==> config.mk <==
export PLATFORM = ihp-sg13g2
export DESIGN_NAME = risc_dmem_resp_flat
export DESIGN_NICKNAME = d
export VERILOG_FILES = /design/src/rtl/risc_dmem_resp_if.sv /design/src/rtl/risc_dmem_resp.sv /design/src/flat_wrapper.sv
export SDC_FILE = /design/constraint.sdc
export NUM_CORES = 1
export LEC_CHECK = 0
export BUFFER_PORTS_ARGS = -buffer_cell sg13g2_buf_1
export CAP_MARGIN = 15
export CORE_ASPECT_RATIO = 1.2
export CORE_MARGIN = 22
export CORE_UTILIZATION = 64
export DETAILED_ROUTE_END_ITERATION = 8
export HOLD_SLACK_MARGIN = 0.03
export PLACE_DENSITY = 0.89
export SYNTH_ARGS = -nofsm -noshare
export SYNTH_HDL_FRONTEND = slang
export SYNTH_SLANG_ARGS = --single-unit
==> constraint.sdc <==
create_clock -name clk -period 3 [get_ports clk]
set_input_delay 0.3 -clock clk [delete_from_list [all_inputs] [get_ports clk]]
set_output_delay 0.3 -clock clk [all_outputs]
set_load 0.01 [all_outputs]
==> src/rtl/risc_dmem_resp_if.sv <==
// CPU data-port and host preload bus for the data-memory responder.
interface risc_dmem_resp_if #(
    parameter int AW = 4,
    parameter int DW = 8
);
    logic          dmenbl;
    logic          rdwr;
    logic [AW-1:0] dmaddr;
    logic [DW-1:0] dmdatain;
    logic [DW-1:0] dmdataout;
    logic          init_busy;
    logic          host_vld;
    logic          host_rdy;
    logic [AW-1:0] host_addr;
    logic [DW-1:0] host_data;
    logic [7:0]    rd_cnt;
    logic [7:0]    wr_cnt;
    logic          coll_err;

    modport master (
        output dmenbl, rdwr, dmaddr, dmdatain, host_vld, host_addr, host_data,
        input  dmdataout, init_busy, host_rdy, rd_cnt, wr_cnt, coll_err
    );

    modport slave (
        input  dmenbl, rdwr, dmaddr, dmdatain, host_vld, host_addr, host_data,
        output dmdataout, init_busy, host_rdy, rd_cnt, wr_cnt, coll_err
    );
endinterface

==> src/rtl/risc_dmem_resp.sv <==
// Data-memory target for the CPU eunit: 1-cycle registered reads, host preload
// port, saturating access counters and a post-reset zero-fill sequencer.
module risc_dmem_resp #(
    parameter int AW         = 4,
    parameter int DW         = 8,
    parameter bit INIT_CLEAR = 1'b1
) (
    input  logic             clk,
    input  logic             rst,
    risc_dmem_resp_if.slave  bus
);
    localparam int DEPTH = 2 ** AW;

    typedef enum logic {CLEAR, IDLE} state_t;

    state_t        state;
    logic [AW-1:0] ptr;
    logic [DW-1:0] mem [DEPTH];
    logic [DW-1:0] dout;
    logic [7:0]    rd_cnt;
    logic [7:0]    wr_cnt;
    logic          coll_err;

    logic cpu_rd, cpu_wr, host_rdy, host_wr;

    assign cpu_rd   = (state == IDLE) && bus.dmenbl && bus.rdwr;
    assign cpu_wr   = (state == IDLE) && bus.dmenbl && !bus.rdwr;
    assign host_rdy = (state == IDLE) && !bus.dmenbl;
    assign host_wr  = host_rdy && bus.host_vld;

    always_ff @(posedge clk) begin
        if (rst) begin
            state    <= INIT_CLEAR ? CLEAR : IDLE;
            ptr      <= '0;
            dout     <= '0;
            rd_cnt   <= '0;
            wr_cnt   <= '0;
            coll_err <= 1'b0;
        end else begin
            unique case (state)
                CLEAR: begin
                    ptr <= ptr + 1'b1;
                    if (ptr == AW'(DEPTH - 1))
                        state <= IDLE;
                    // CPU traffic during the clear is dropped but remembered
                    if (bus.dmenbl)
                        coll_err <= 1'b1;
                end
                IDLE: begin
                    if (cpu_rd) begin
                        dout <= mem[bus.dmaddr];
                        if (rd_cnt != 8'hFF)
                            rd_cnt <= rd_cnt + 8'd1;
                    end
                    if (cpu_wr && wr_cnt != 8'hFF)
                        wr_cnt <= wr_cnt + 8'd1;
                end
                default: state <= IDLE;
            endcase
        end
    end

    // CPU owns the array whenever it asserts dmenbl, so host and CPU writes
    // are mutually exclusive by construction.
    always_ff @(posedge clk) begin
        if (!rst) begin
            if (state == CLEAR)
                mem[ptr] <= '0;
            else if (cpu_wr)
                mem[bus.dmaddr] <= bus.dmdatain;
            else if (host_wr)
                mem[bus.host_addr] <= bus.host_data;
        end
    end

    assign bus.dmdataout = dout;
    assign bus.init_busy = (state == CLEAR);
    assign bus.host_rdy  = host_rdy;
    assign bus.rd_cnt    = rd_cnt;
    assign bus.wr_cnt    = wr_cnt;
    assign bus.coll_err  = coll_err;
endmodule

==> src/flat_wrapper.sv <==
// flat-port wrapper written by rule: the top's interface ports become plain ports
module risc_dmem_resp_flat 
#(
    parameter int AW         = 4,
    parameter int DW         = 8,
    parameter bit INIT_CLEAR = 1'b1
)
  (clk, rst, bus_dmenbl, bus_rdwr, bus_dmaddr, bus_dmdatain, bus_host_vld, bus_host_addr, bus_host_data, bus_dmdataout, bus_init_busy, bus_host_rdy, bus_rd_cnt, bus_wr_cnt, bus_coll_err);
  risc_dmem_resp_if #(.AW(AW), .DW(DW)) bus_i ();
  input  logic clk;
  input  logic rst;
  input wire logic [$bits(bus_i.dmenbl)-1:0] bus_dmenbl;
  input wire logic [$bits(bus_i.rdwr)-1:0] bus_rdwr;
  input wire logic [$bits(bus_i.dmaddr)-1:0] bus_dmaddr;
  input wire logic [$bits(bus_i.dmdatain)-1:0] bus_dmdatain;
  input wire logic [$bits(bus_i.host_vld)-1:0] bus_host_vld;
  input wire logic [$bits(bus_i.host_addr)-1:0] bus_host_addr;
  input wire logic [$bits(bus_i.host_data)-1:0] bus_host_data;
  output wire logic [$bits(bus_i.dmdataout)-1:0] bus_dmdataout;
  output wire logic [$bits(bus_i.init_busy)-1:0] bus_init_busy;
  output wire logic [$bits(bus_i.host_rdy)-1:0] bus_host_rdy;
  output wire logic [$bits(bus_i.rd_cnt)-1:0] bus_rd_cnt;
  output wire logic [$bits(bus_i.wr_cnt)-1:0] bus_wr_cnt;
  output wire logic [$bits(bus_i.coll_err)-1:0] bus_coll_err;
  assign bus_i.dmenbl = bus_dmenbl;
  assign bus_i.rdwr = bus_rdwr;
  assign bus_i.dmaddr = bus_dmaddr;
  assign bus_i.dmdatain = bus_dmdatain;
  assign bus_i.host_vld = bus_host_vld;
  assign bus_i.host_addr = bus_host_addr;
  assign bus_i.host_data = bus_host_data;
  assign bus_dmdataout = bus_i.dmdataout;
  assign bus_init_busy = bus_i.init_busy;
  assign bus_host_rdy = bus_i.host_rdy;
  assign bus_rd_cnt = bus_i.rd_cnt;
  assign bus_wr_cnt = bus_i.wr_cnt;
  assign bus_coll_err = bus_i.coll_err;
  risc_dmem_resp #(.AW(AW), .DW(DW), .INIT_CLEAR(INIT_CLEAR)) u_core (.clk(clk), .rst(rst), .bus(bus_i));
endmodule
==> qor.yml, run 1 <==
outcome:
  status: "finished, violations left"
  violations: "fanout limit"
global_routing:
  use_metal2: 0.2837
  grt_util_metal4: 0.01190
  gr-usage-metal3: 0.1401
  grt_first_pass_wirelength_um: 42080
  grt-ovfl-total: 0
  busiest_layer: "Metal2"
  grt_pass1_vias: 5483
  antenna_found_initial: 0
  track_usage: 0.1045
  grt_max_degree: 17
die:
  die_w_um: 177.7
  rows: 42
  tap_cells: 0
  die-area_um2: 36330
  io_pins: 56
  core_um2: 21180
  die_h_um: 204.4
  start_util: 0.6481
cells_and_area:
  drive_gt1_frac: 0.06740
  syn_to_final_growth_pct: 20.17
  layout_common_cells: "dfrbpq_1 (158), tiehi (158), mux2_1 (128)"
  postLayoutCoreUtil: 0.7788
  seq_area_um2: 7740
  multi_input_area_um2: 5376
  final_cell_area_um2: 16500
  finalNetCount: 845
  diodes: 0
  fin_cells: 816
  fillCellCount: 704
yosys:
  yosys.cell_types.count: 32
  yosys_register_bits: 158
  syn_avg_cell_area_um2: 24.13
  ys.flop_type: "dfrbpq_1"
  postSynthCellCount: 569
  yosys_warnings: 1
  seq_area_frac_synth: 0.5638
  syn_area_um2: 13730
clock_tree:
  htree_levels: 5
  clock_latency_ns: 0.37
  cts_tree: "built"
  cts_setup_buffers: 0
  root_buffer: "buf_8"
  ctsResizeCount: 0
  clk_pin_slew_ns: 0.03
  clockBufferDepth: 3
  cts_hold_buf: 0
  cts.sinks: 158
  cts_buffers: 49
critical_path:
  crit_required_ns: 3.24
  crit_path_end_kind: "flip-flop"
  r2r_slack_ns: 0.84
  crit_fanout: 8
  crit_type: "reg2reg"
  start_kind: "flip-flop"
  arrival_ns: 2.41
power_and_ir_drop:
  ir_drop_mv: 7.273
  p_leak_nw: 427.6
  cellPowerDensity_nw_per_um2: 324.0
min_path:
  hp-class: "in2reg"
flow_run:
  drv_cap: 0
timing:
  final_hold_viol_count: 0
  setup_tns_ns: 0
  rsz0062_at_grt: "false"
  finClkSkew_ns: 0.005445
  period_needed_ns: 2.165
  setup_violations: 0
  relSlewSlack: 0.7486
  tightest_slew_ns: 0.6303
  holdWs_ns: 0.1430
  final_max_slew_viol_count: 0
  fin_crit_sh: 0.7216
  fanout_violations: 1
  clock.fmax_mhz: 461.9
placed_design:
  place_area_um2: 14980
  dp_cells: 765
  hpwl_um: 18510
  gp_congestion: 0.5125
  io_buffer_count: 55
route:
  drt_iter0_drc: 441
  firstDrtPassIters: 4
  post_drt_wl_per_cell_um: 34.52
  wl_um: 28170
  ant_nets: 0
  via_per_inst: 6.616
  vias: 5399
  drc: 0
==> cell usage after synthesis, types with 3 or more instances <==
cell	n	share of area
o21ai_1	3	0.0020
inv_1	9	0.0036
nor3_1	9	0.0059
xnor2_1	6	0.0063
xor2_1	8	0.0085
or2_1	5	0.0033
dfrbpq_1	158	0.56
buf_8	3	0.0052
and2_1	11	0.0073
nand2b_1	8	0.0053
nor2_1	38	0.020
a21o_1	12	0.011
nand3b_1	4	0.0037
nand3_1	12	0.0079
a21oi_1	26	0.017
mux4_1	32	0.089
buf_2	26	0.017
buf_1	13	0.0069
nor2b_1	4	0.0026
mux2_1	128	0.17
nand2_1	12	0.0063
a22oi_1	20	0.016
buf_4	10	0.011
==> metrics by stage <==
step / power [mW] / worst slack (ns)
detailed placement: 3.051 / 0.7731
global placement: 3.048 / 0.8627
floorplan: 3.026 / 1.557
finish: 5.345 / 0.8351
global route: 5.441 / 0.6623
CTS: 5.330 / 0.8251
==> per-layer routing <==
metal,vias to the layer above,wire [µm],share of wire
Metal1,2543,-,-
Metal3,322,10780,0.38
Metal4,2,2488,0.088
Metal5,-,0,0
Metal2,2532,14900,0.53
==> path summary, 6_finish.rpt <==
kind	cells past startpoint	to	start
setup / recovery	7	u_core.mem[2][3]	u_core.state
hold / removal	2	u_core.bus.rd_cnt[7]	rst
setup reg to reg	7	u_core.mem[2][3]	u_core.state
hold reg to reg	2	u_core.bus.coll_err	u_core.bus.coll_err
==> worst max-delay path, cell delays in order, from the launching register on <==
cell,delay [ns]
dfrbpq_1,0.23
nand3b_1,0.40
nor2_1,0.47
and2_1,0.18
a21o_1,0.16
buf_1,0.20
buf_1,0.23
mux2_1,0.17
==> where the power goes <==
| part | switching (mW) | internal [mW] |
|---|---|---|
| sequential | 0.00591 | 2.87 |
| combinational | 0.0866 | 0.0802 |
| clock | 0.723 | 1.58 |
==> cells by family (layout without fill, tap and decap cells) <==
kind of cell           Yosys count  count (layout)  share of synthesized area
other                            1             158                  0.0005286
flip-flops                     158             158                     0.5638
XOR/XNOR                        14              14                    0.01480
buffers and inverters           62             152                    0.04414
AND/OR/NAND/NOR                112             112                    0.07163
multiplexers                   160             160                     0.2580
AO/OA/AOI/OAI                   62              62                    0.04713
==> cell type report <==
| type | instances | area share |
|---|---|---|
| sequential | 158 | 0.4692 |
| multi-input combinational | 348 | 0.3259 |
| clock buffer | 49 | 0.09117 |
| tie | 158 | 0.06950 |
| timing repair buffer | 91 | 0.04003 |
| inverter | 10 | 0.003629 |
| clock inverter | 2 | 0.0006598 |
==> sequential cells by signal (all words and copies together) (netlist names) <==
register / cells
u_core.mem: 128
u_core.ptr: 4
u_core.bus.dmdataout: 8
u_core.bus.coll_err: 1
u_core.state: 1
u_core.bus.wr_cnt: 8
u_core.bus.rd_cnt: 8
Note: power is estimated with default switching activity, not from simulation.
==> run 2, diff against run 1 <==
--- a/config.mk
+++ b/config.mk
@@ -5,14 +5,15 @@
 export SDC_FILE = /design/constraint.sdc
 export NUM_CORES = 1
 export LEC_CHECK = 0
+export ABC_AREA = 1
 export BUFFER_PORTS_ARGS = -buffer_cell sg13g2_buf_1
 export CAP_MARGIN = 15
 export CORE_ASPECT_RATIO = 1.2
 export CORE_MARGIN = 22
-export CORE_UTILIZATION = 64
+export CORE_UTILIZATION = 55
 export DETAILED_ROUTE_END_ITERATION = 8
 export HOLD_SLACK_MARGIN = 0.03
-export PLACE_DENSITY = 0.89
+export PLACE_DENSITY = 0.81
 export SYNTH_ARGS = -nofsm -noshare
 export SYNTH_HDL_FRONTEND = slang
 export SYNTH_SLANG_ARGS = --single-unit
==> constraint.sdc (replaced) <==
create_clock -name clk -period 1.74 [get_ports clk]
set_input_delay 0.174 -clock clk [delete_from_list [all_inputs] [get_ports clk]]
set_output_delay 0.174 -clock clk [all_outputs]
set_load 0.01 [all_outputs]
==> run 2 against run 1 <==
Net effect:
- the flow still finishes with violations (fanout limit)
- via count increased by 53%
- sequential power increased by 72%
- clock power increased by 72%
- non-clock buffer count increased by 113
- critical path depth increased by 4
- total power increased by 74%
- largest cell class unchanged
- sequential share of layout area decreased by 6.1 points
- wire length increased by 19%
==> qor.yml, run 2 <==
critical_path:
  arrival_ns: 1.87
  worst_r2r_path_depth: 11
  cpPeakStageDelay_ns: 0.25
  r2r_slack_ns: 0.10
  path_cells: "inv_4, nor2_1, nand2_1, buf_2, nand3_1, nand3_1, nor2b_2, buf_4, nand2_2, nand2_1, nand2_1"
  crit_path_end_kind: "flip-flop"
  crit_required_ns: 1.97
  crit_type: "reg2reg"
  path_common_cell: "nand2_1"
  crit_fanout: 8
  start_kind: "flip-flop"
  cpMaxStageDelayCell: "dfrbpq_1"
yosys:
  synth_most_common_cell: "nand2_1"
  syn_avg_cell_area_um2: 14.31
  synth_top_cell_area_share: 0.4962
  yosys-top-cells-count: "nand2_1 (327), nand3_1 (179), dfrbpq_1 (158)"
  postSynthCellCount: 1090
  yosys_register_bits: 158
  yosys.area.top_type: "dfrbpq_1"
  ys.flop_type: "dfrbpq_1"
  yosys_warnings: 1
  seq_area_frac_synth: 0.4962
  synth_area_leaders: "dfrbpq_1 (50%), nand2_1 (15%), nand3_1 (10%)"
  yosys.cell_types.count: 24
  syn_area_um2: 15600
clock_tree:
  clk_pin_slew_ns: 0.03
  htree_levels: 5
  clock_latency_ns: 0.37
  cts_hold_buf: 0
  clockBufferDepth: 3
  cts.sinks: 158
  cts_buffers: 49
  cts_tree: "built"
  root_buffer: "buf_8"
min_path:
  hold_path_depth: 3
  hp-class: "in2reg"
cells_and_area:
  fillCellCount: 1367
  largest_reg_flops: 128
  seq_area_um2: 7740
  syn_to_final_growth_pct: 21.59
  diodes: 0
  final_cell_area_um2: 18970
  postLayoutCoreUtil: 0.6805
  final_common_cell: "nand2_1"
  largest_register: "u_core.mem"
  layout_common_cells: "nand2_1 (327), nand3_1 (179), buf_1 (160)"
  finalNetCount: 1449
  multi_input_area_um2: 6421
  drive_gt1_frac: 0.08732
die:
  io_pins: 56
  rows: 48
  die_h_um: 228.5
  tap_cells: 0
  die_w_um: 197.7
  core_um2: 27870
  die-area_um2: 45180
  start_util: 0.5597
power_and_ir_drop:
  power_mw: 9.278
  p_leak_nw: 661.8
  cellPowerDensity_nw_per_um2: 489.2
  ir_drop_mv: 10.53
placed_design:
  post-place-ws_ns: 0.07141
  io_buffer_count: 55
  place_area_um2: 17330
  hpwl_um: 25050
  gp_congestion: 0.5126
timing:
  setup_ws_ns: 0.1006
  final_max_slew_viol_count: 0
  fin_crit_sh: 0.9422
  clock.fmax_mhz: 610.0
  period_needed_ns: 1.639
  setup_tns_ns: 0
  fanout_violations: 1
  finClkSkew_ns: 0.009320
  tightest_slew_ns: 0.2945
  final_hold_viol_count: 0
  setup_violations: 0
  relSlewSlack: 0.8826
route:
  via_per_inst: 5.819
  post_drt_wl_per_cell_um: 23.61
  wl_um: 33520
  drc: 0
  firstDrtPassIters: 5
  ant_nets: 0
  drt_iter0_drc: 516
  vias: 8263
outcome:
  violations: "fanout limit"
  status: "finished, violations left"
global_routing:
  grt-ovfl-total: 0
  antenna_found_initial: 0
  grt_first_pass_wirelength_um: 53070
  track_usage: 0.1013
  grt_pass1_vias: 8005
  grt_max_degree: 17
flow_run:
  drv_cap: 0
[run 2: cell type report]
cell class / count / share of cell area
Clock buffer: 49 / 0.07931
Tie cell: 158 / 0.06046
Inverter: 77 / 0.02258
Clock inverter: 2 / 0.0005740
Multi-Input combinational cell: 772 / 0.3386
Timing Repair Buffer: 204 / 0.09040
Sequential cell: 158 / 0.4081
[run 2: final timing paths]
kind	start	end
worst max-delay path	u_core.state	u_core.mem[2][5]
worst min-delay path	bus_dmenbl	u_core.bus.coll_err
worst max register to register	u_core.state	u_core.mem[2][5]
worst min register to register	u_core.mem[10][4]	u_core.mem[10][4]
[run 2: cell families after synthesis]
| family | count (synthesis) | share of synthesized area |
|---|---|---|
| and+or+nand+nor | 607 | 0.3139 |
| AOI/OAI and AO/OA | 163 | 0.09561 |
| buffers and inverters | 159 | 0.09189 |
| DFF | 158 | 0.4962 |
| xor gates and xnor gates | 2 | 0.001861 |
| other | 1 | 0.0004653 |
[run 2: where the power goes]
part	switching (mW)	internal, mW
clock	1.23	2.73
sequential	0.00702	4.94
combinational	0.263	0.114
[run 2: what timing repair did]
item,4_1_cts,5_1_grt
endpoints found under the setup margin,0,102
gates resized for setup,0,11
setup buffers,0,10
[run 2: stage by stage]
step                      std cells  hold slack [ns]
after global placement         1359           0.2747
final                          1420          0.04793
after CTS                      1410          0.03034
after floorplan                1247           0.2634
after detailed placement       1359           0.2776
after global routing           1420          0.05256
[run 2: critical path, delay by kind of cell, from the launching register on]
| family | cells | cell delay, ns |
|---|---|---|
| simple gates | 8 | 0.88 |
| buf+inv | 3 | 0.37 |
| flops | 1 | 0.25 |
[run 2: per-layer routing]
layer   vias to the layer above  GRT usage  wire [µm]
Metal1                     4158          -          -
Metal2                     3725     0.2710      17100
Metal3                      380     0.1438      13860
Metal4                        0   0.006655       2556
Metal5                        -          0          0
==> run 3, diff against run 2 <==
--- a/config.mk
+++ b/config.mk
@@ -6,12 +6,12 @@
 export NUM_CORES = 1
 export LEC_CHECK = 0
 export ABC_AREA = 1
-export BUFFER_PORTS_ARGS = -buffer_cell sg13g2_buf_1
 export CAP_MARGIN = 15
 export CORE_ASPECT_RATIO = 1.2
 export CORE_MARGIN = 22
-export CORE_UTILIZATION = 55
+export CORE_UTILIZATION = 57
 export DETAILED_ROUTE_END_ITERATION = 8
+export DONT_BUFFER_PORTS = 1
 export HOLD_SLACK_MARGIN = 0.03
 export PLACE_DENSITY = 0.81
 export SYNTH_ARGS = -nofsm -noshare
==> run 3 against run 2 <==
Net effect:
- the flow still finishes with violations (fanout limit)
- core utilization increased by 0.57 points
- global-route usage decreased by 0.17 points
- design area decreased by 3.1%
- clock power about the same
- first-iteration DRC count decreased by 5.4%
- clock skew decreased by 0.0021 ns
- die area decreased by 2.8%
- critical path depth decreased by 3
- sequential share of layout area increased by 1.3 points
- total power decreased by 0.79%
- clock-buffer cell count unchanged
- sequential power about the same
- largest cell class unchanged
- highest routed layer is now Metal5
==> qor.yml, run 3 (same netlist as run 2, synthesis figures left out) <==
timing:
  period_needed_ns: 1.644
  setup_violations: 0
  final_max_slew_viol_count: 0
  finClkSkew_ns: 0.007214
  relSlewSlack: 0.7826
  holdWs_ns: 0.02747
  rsz0062_at_grt: "true"
  fanout_violations: 1
  final_hold_viol_count: 0
  clock.fmax_mhz: 608.3
  fin_crit_sh: 0.9448
  tightest_slew_ns: 0.5450
power_and_ir_drop:
  cellPowerDensity_nw_per_um2: 500.9
  comb_power_share: 0.035
  seq_power_share: 0.537
  power_mw: 9.204
  switching_share: 0.1561
  p_int_mw: 7.767
  p_sw_mw: 1.436
  p_clk_frac: 0.427
  ir_drop_mv: 12.02
  p_leak_nw: 630.6
placed_design:
  gp_congestion: 0.5448
  io_buffer_count: 0
  place_area_um2: 16630
  hpwl_um: 23700
  dp_cells: 1268
global_routing:
  antenna_found_initial: 0
  track_usage: 0.09962
  grt-ovfl-total: 0
  grt_pass1_vias: 7560
  grt_first_pass_wirelength_um: 50980
  grt_max_degree: 83
die:
  die-area_um2: 43920
  core_um2: 26780
  die_h_um: 225.2
  rows: 47
  die_w_um: 195.0
  start_util: 0.5825
  io_pins: 56
  tap_cells: 0
route:
  wl_um: 32830
  drc: 0
  firstDrtPassIters: 4
  ant_nets: 0
  drt_iter0_drc: 488
  via_per_inst: 5.853
  post_drt_wl_per_cell_um: 24.57
  vias: 7819
cells_and_area:
  diodes: 0
  postLayoutCoreUtil: 0.6862
  largest_register: "u_core.mem"
  finalNetCount: 1365
  final_cell_area_um2: 18370
  multi_input_area_um2: 6421
  syn_to_final_growth_pct: 17.80
  drive_gt1_frac: 0.08084
  layout_common_cells: "nand2_1 (326), nand3_1 (179), dfrbpq_1 (158), tiehi (158), o21ai_1 (91)"
  final_common_cell: "nand2_1"
  seq_area_um2: 7740
  largest_reg_flops: 128
  fin_cells: 1336
  fillCellCount: 1289
clock_tree:
  clk_pin_slew_ns: 0.03
  root_buffer: "buf_8"
  clock_latency_ns: 0.37
  htree_levels: 5
  clockBufferDepth: 3
  cts_buffers: 49
  cts.sinks: 158
  cts_tree: "built"
critical_path:
  critPathLaunch: "u_core.state"
  crit_type: "reg2reg"
  crit_fanout: 8
  arrival_ns: 1.89
  crit_path_end_kind: "flip-flop"
  start_kind: "flip-flop"
  r2r_start: "u_core.state"
  crit_required_ns: 1.99
min_path:
  hp-class: "in2reg"
  min-delay-start: "bus_dmaddr[3]"
outcome:
  violations: "fanout limit"
  status: "finished, violations left"
flow_run:
  drv_cap: 0
==> run 3: stage by stage <==
step                TNS (ns)  setup WS [ns]
floorplan                  0         0.4323
global placement           0         0.1358
detailed placement         0        0.07720
CTS                        0        0.07183
global route         -0.8410       -0.05298
finish                     0        0.09604
==> run 3: final timing paths <==
path	to	slack [ns]	cells after the start
setup / recovery	u_core.mem[3][6]	0.1	8
hold / removal	u_core.bus.dmdataout[4]	0.03	3
setup reg to reg	u_core.mem[3][6]	0.1	8
hold reg to reg	u_core.mem[12][4]	0.28	2
==> run 3: per-layer routing <==
layer | part of all wire | vias to the layer above | GRT usage | wire [µm]
Metal3 | 0.42 | 309 | 0.1476 | 13790
Metal4 | 0.070 | 5 | 0.005148 | 2304
Metal1 | - | 3994 | - | -
Metal5 | 0.0011 | - | 0 | 36
Metal2 | 0.51 | 3511 | 0.2593 | 16690
==> run 3: power groups by stage <==
stage,logic [mW],registers [mW],clock network (mW)
floorplan,0.261,4.99,0
global placement,0.284,4.99,0
detailed placement,0.289,4.99,0
CTS,0.303,4.95,3.95
global route,0.357,4.95,4.12
finish,0.323,4.95,3.93
==> run 3: area by class of cell <==
class | instances | area share
multi-input cells | 772 | 0.3495
repair buffers | 120 | 0.06112
clock inverters | 2 | 0.0005925
inverters | 77 | 0.02330
tie cells | 158 | 0.06241
clock buffers | 49 | 0.08186
flip-flops and latches | 158 | 0.4213
==> run 3: worst max-delay path, cell delays in order (launching register included) <==
cell,delay (ns)
dfrbpq_1,0.24
nand2_2,0.09
nor2b_2,0.07
nand2_2,0.12
buf_2,0.16
o21ai_1,0.45
buf_2,0.23
nand3_1,0.11
nand2_1,0.05
==> run 3: timing repair <==
action                                  CTS  global route
gates resized for setup                   0             5
hold buffers                              5             0
hold endpoints to repair                 16             0
setup buffers                             0            10
endpoints found under the setup margin    0            97
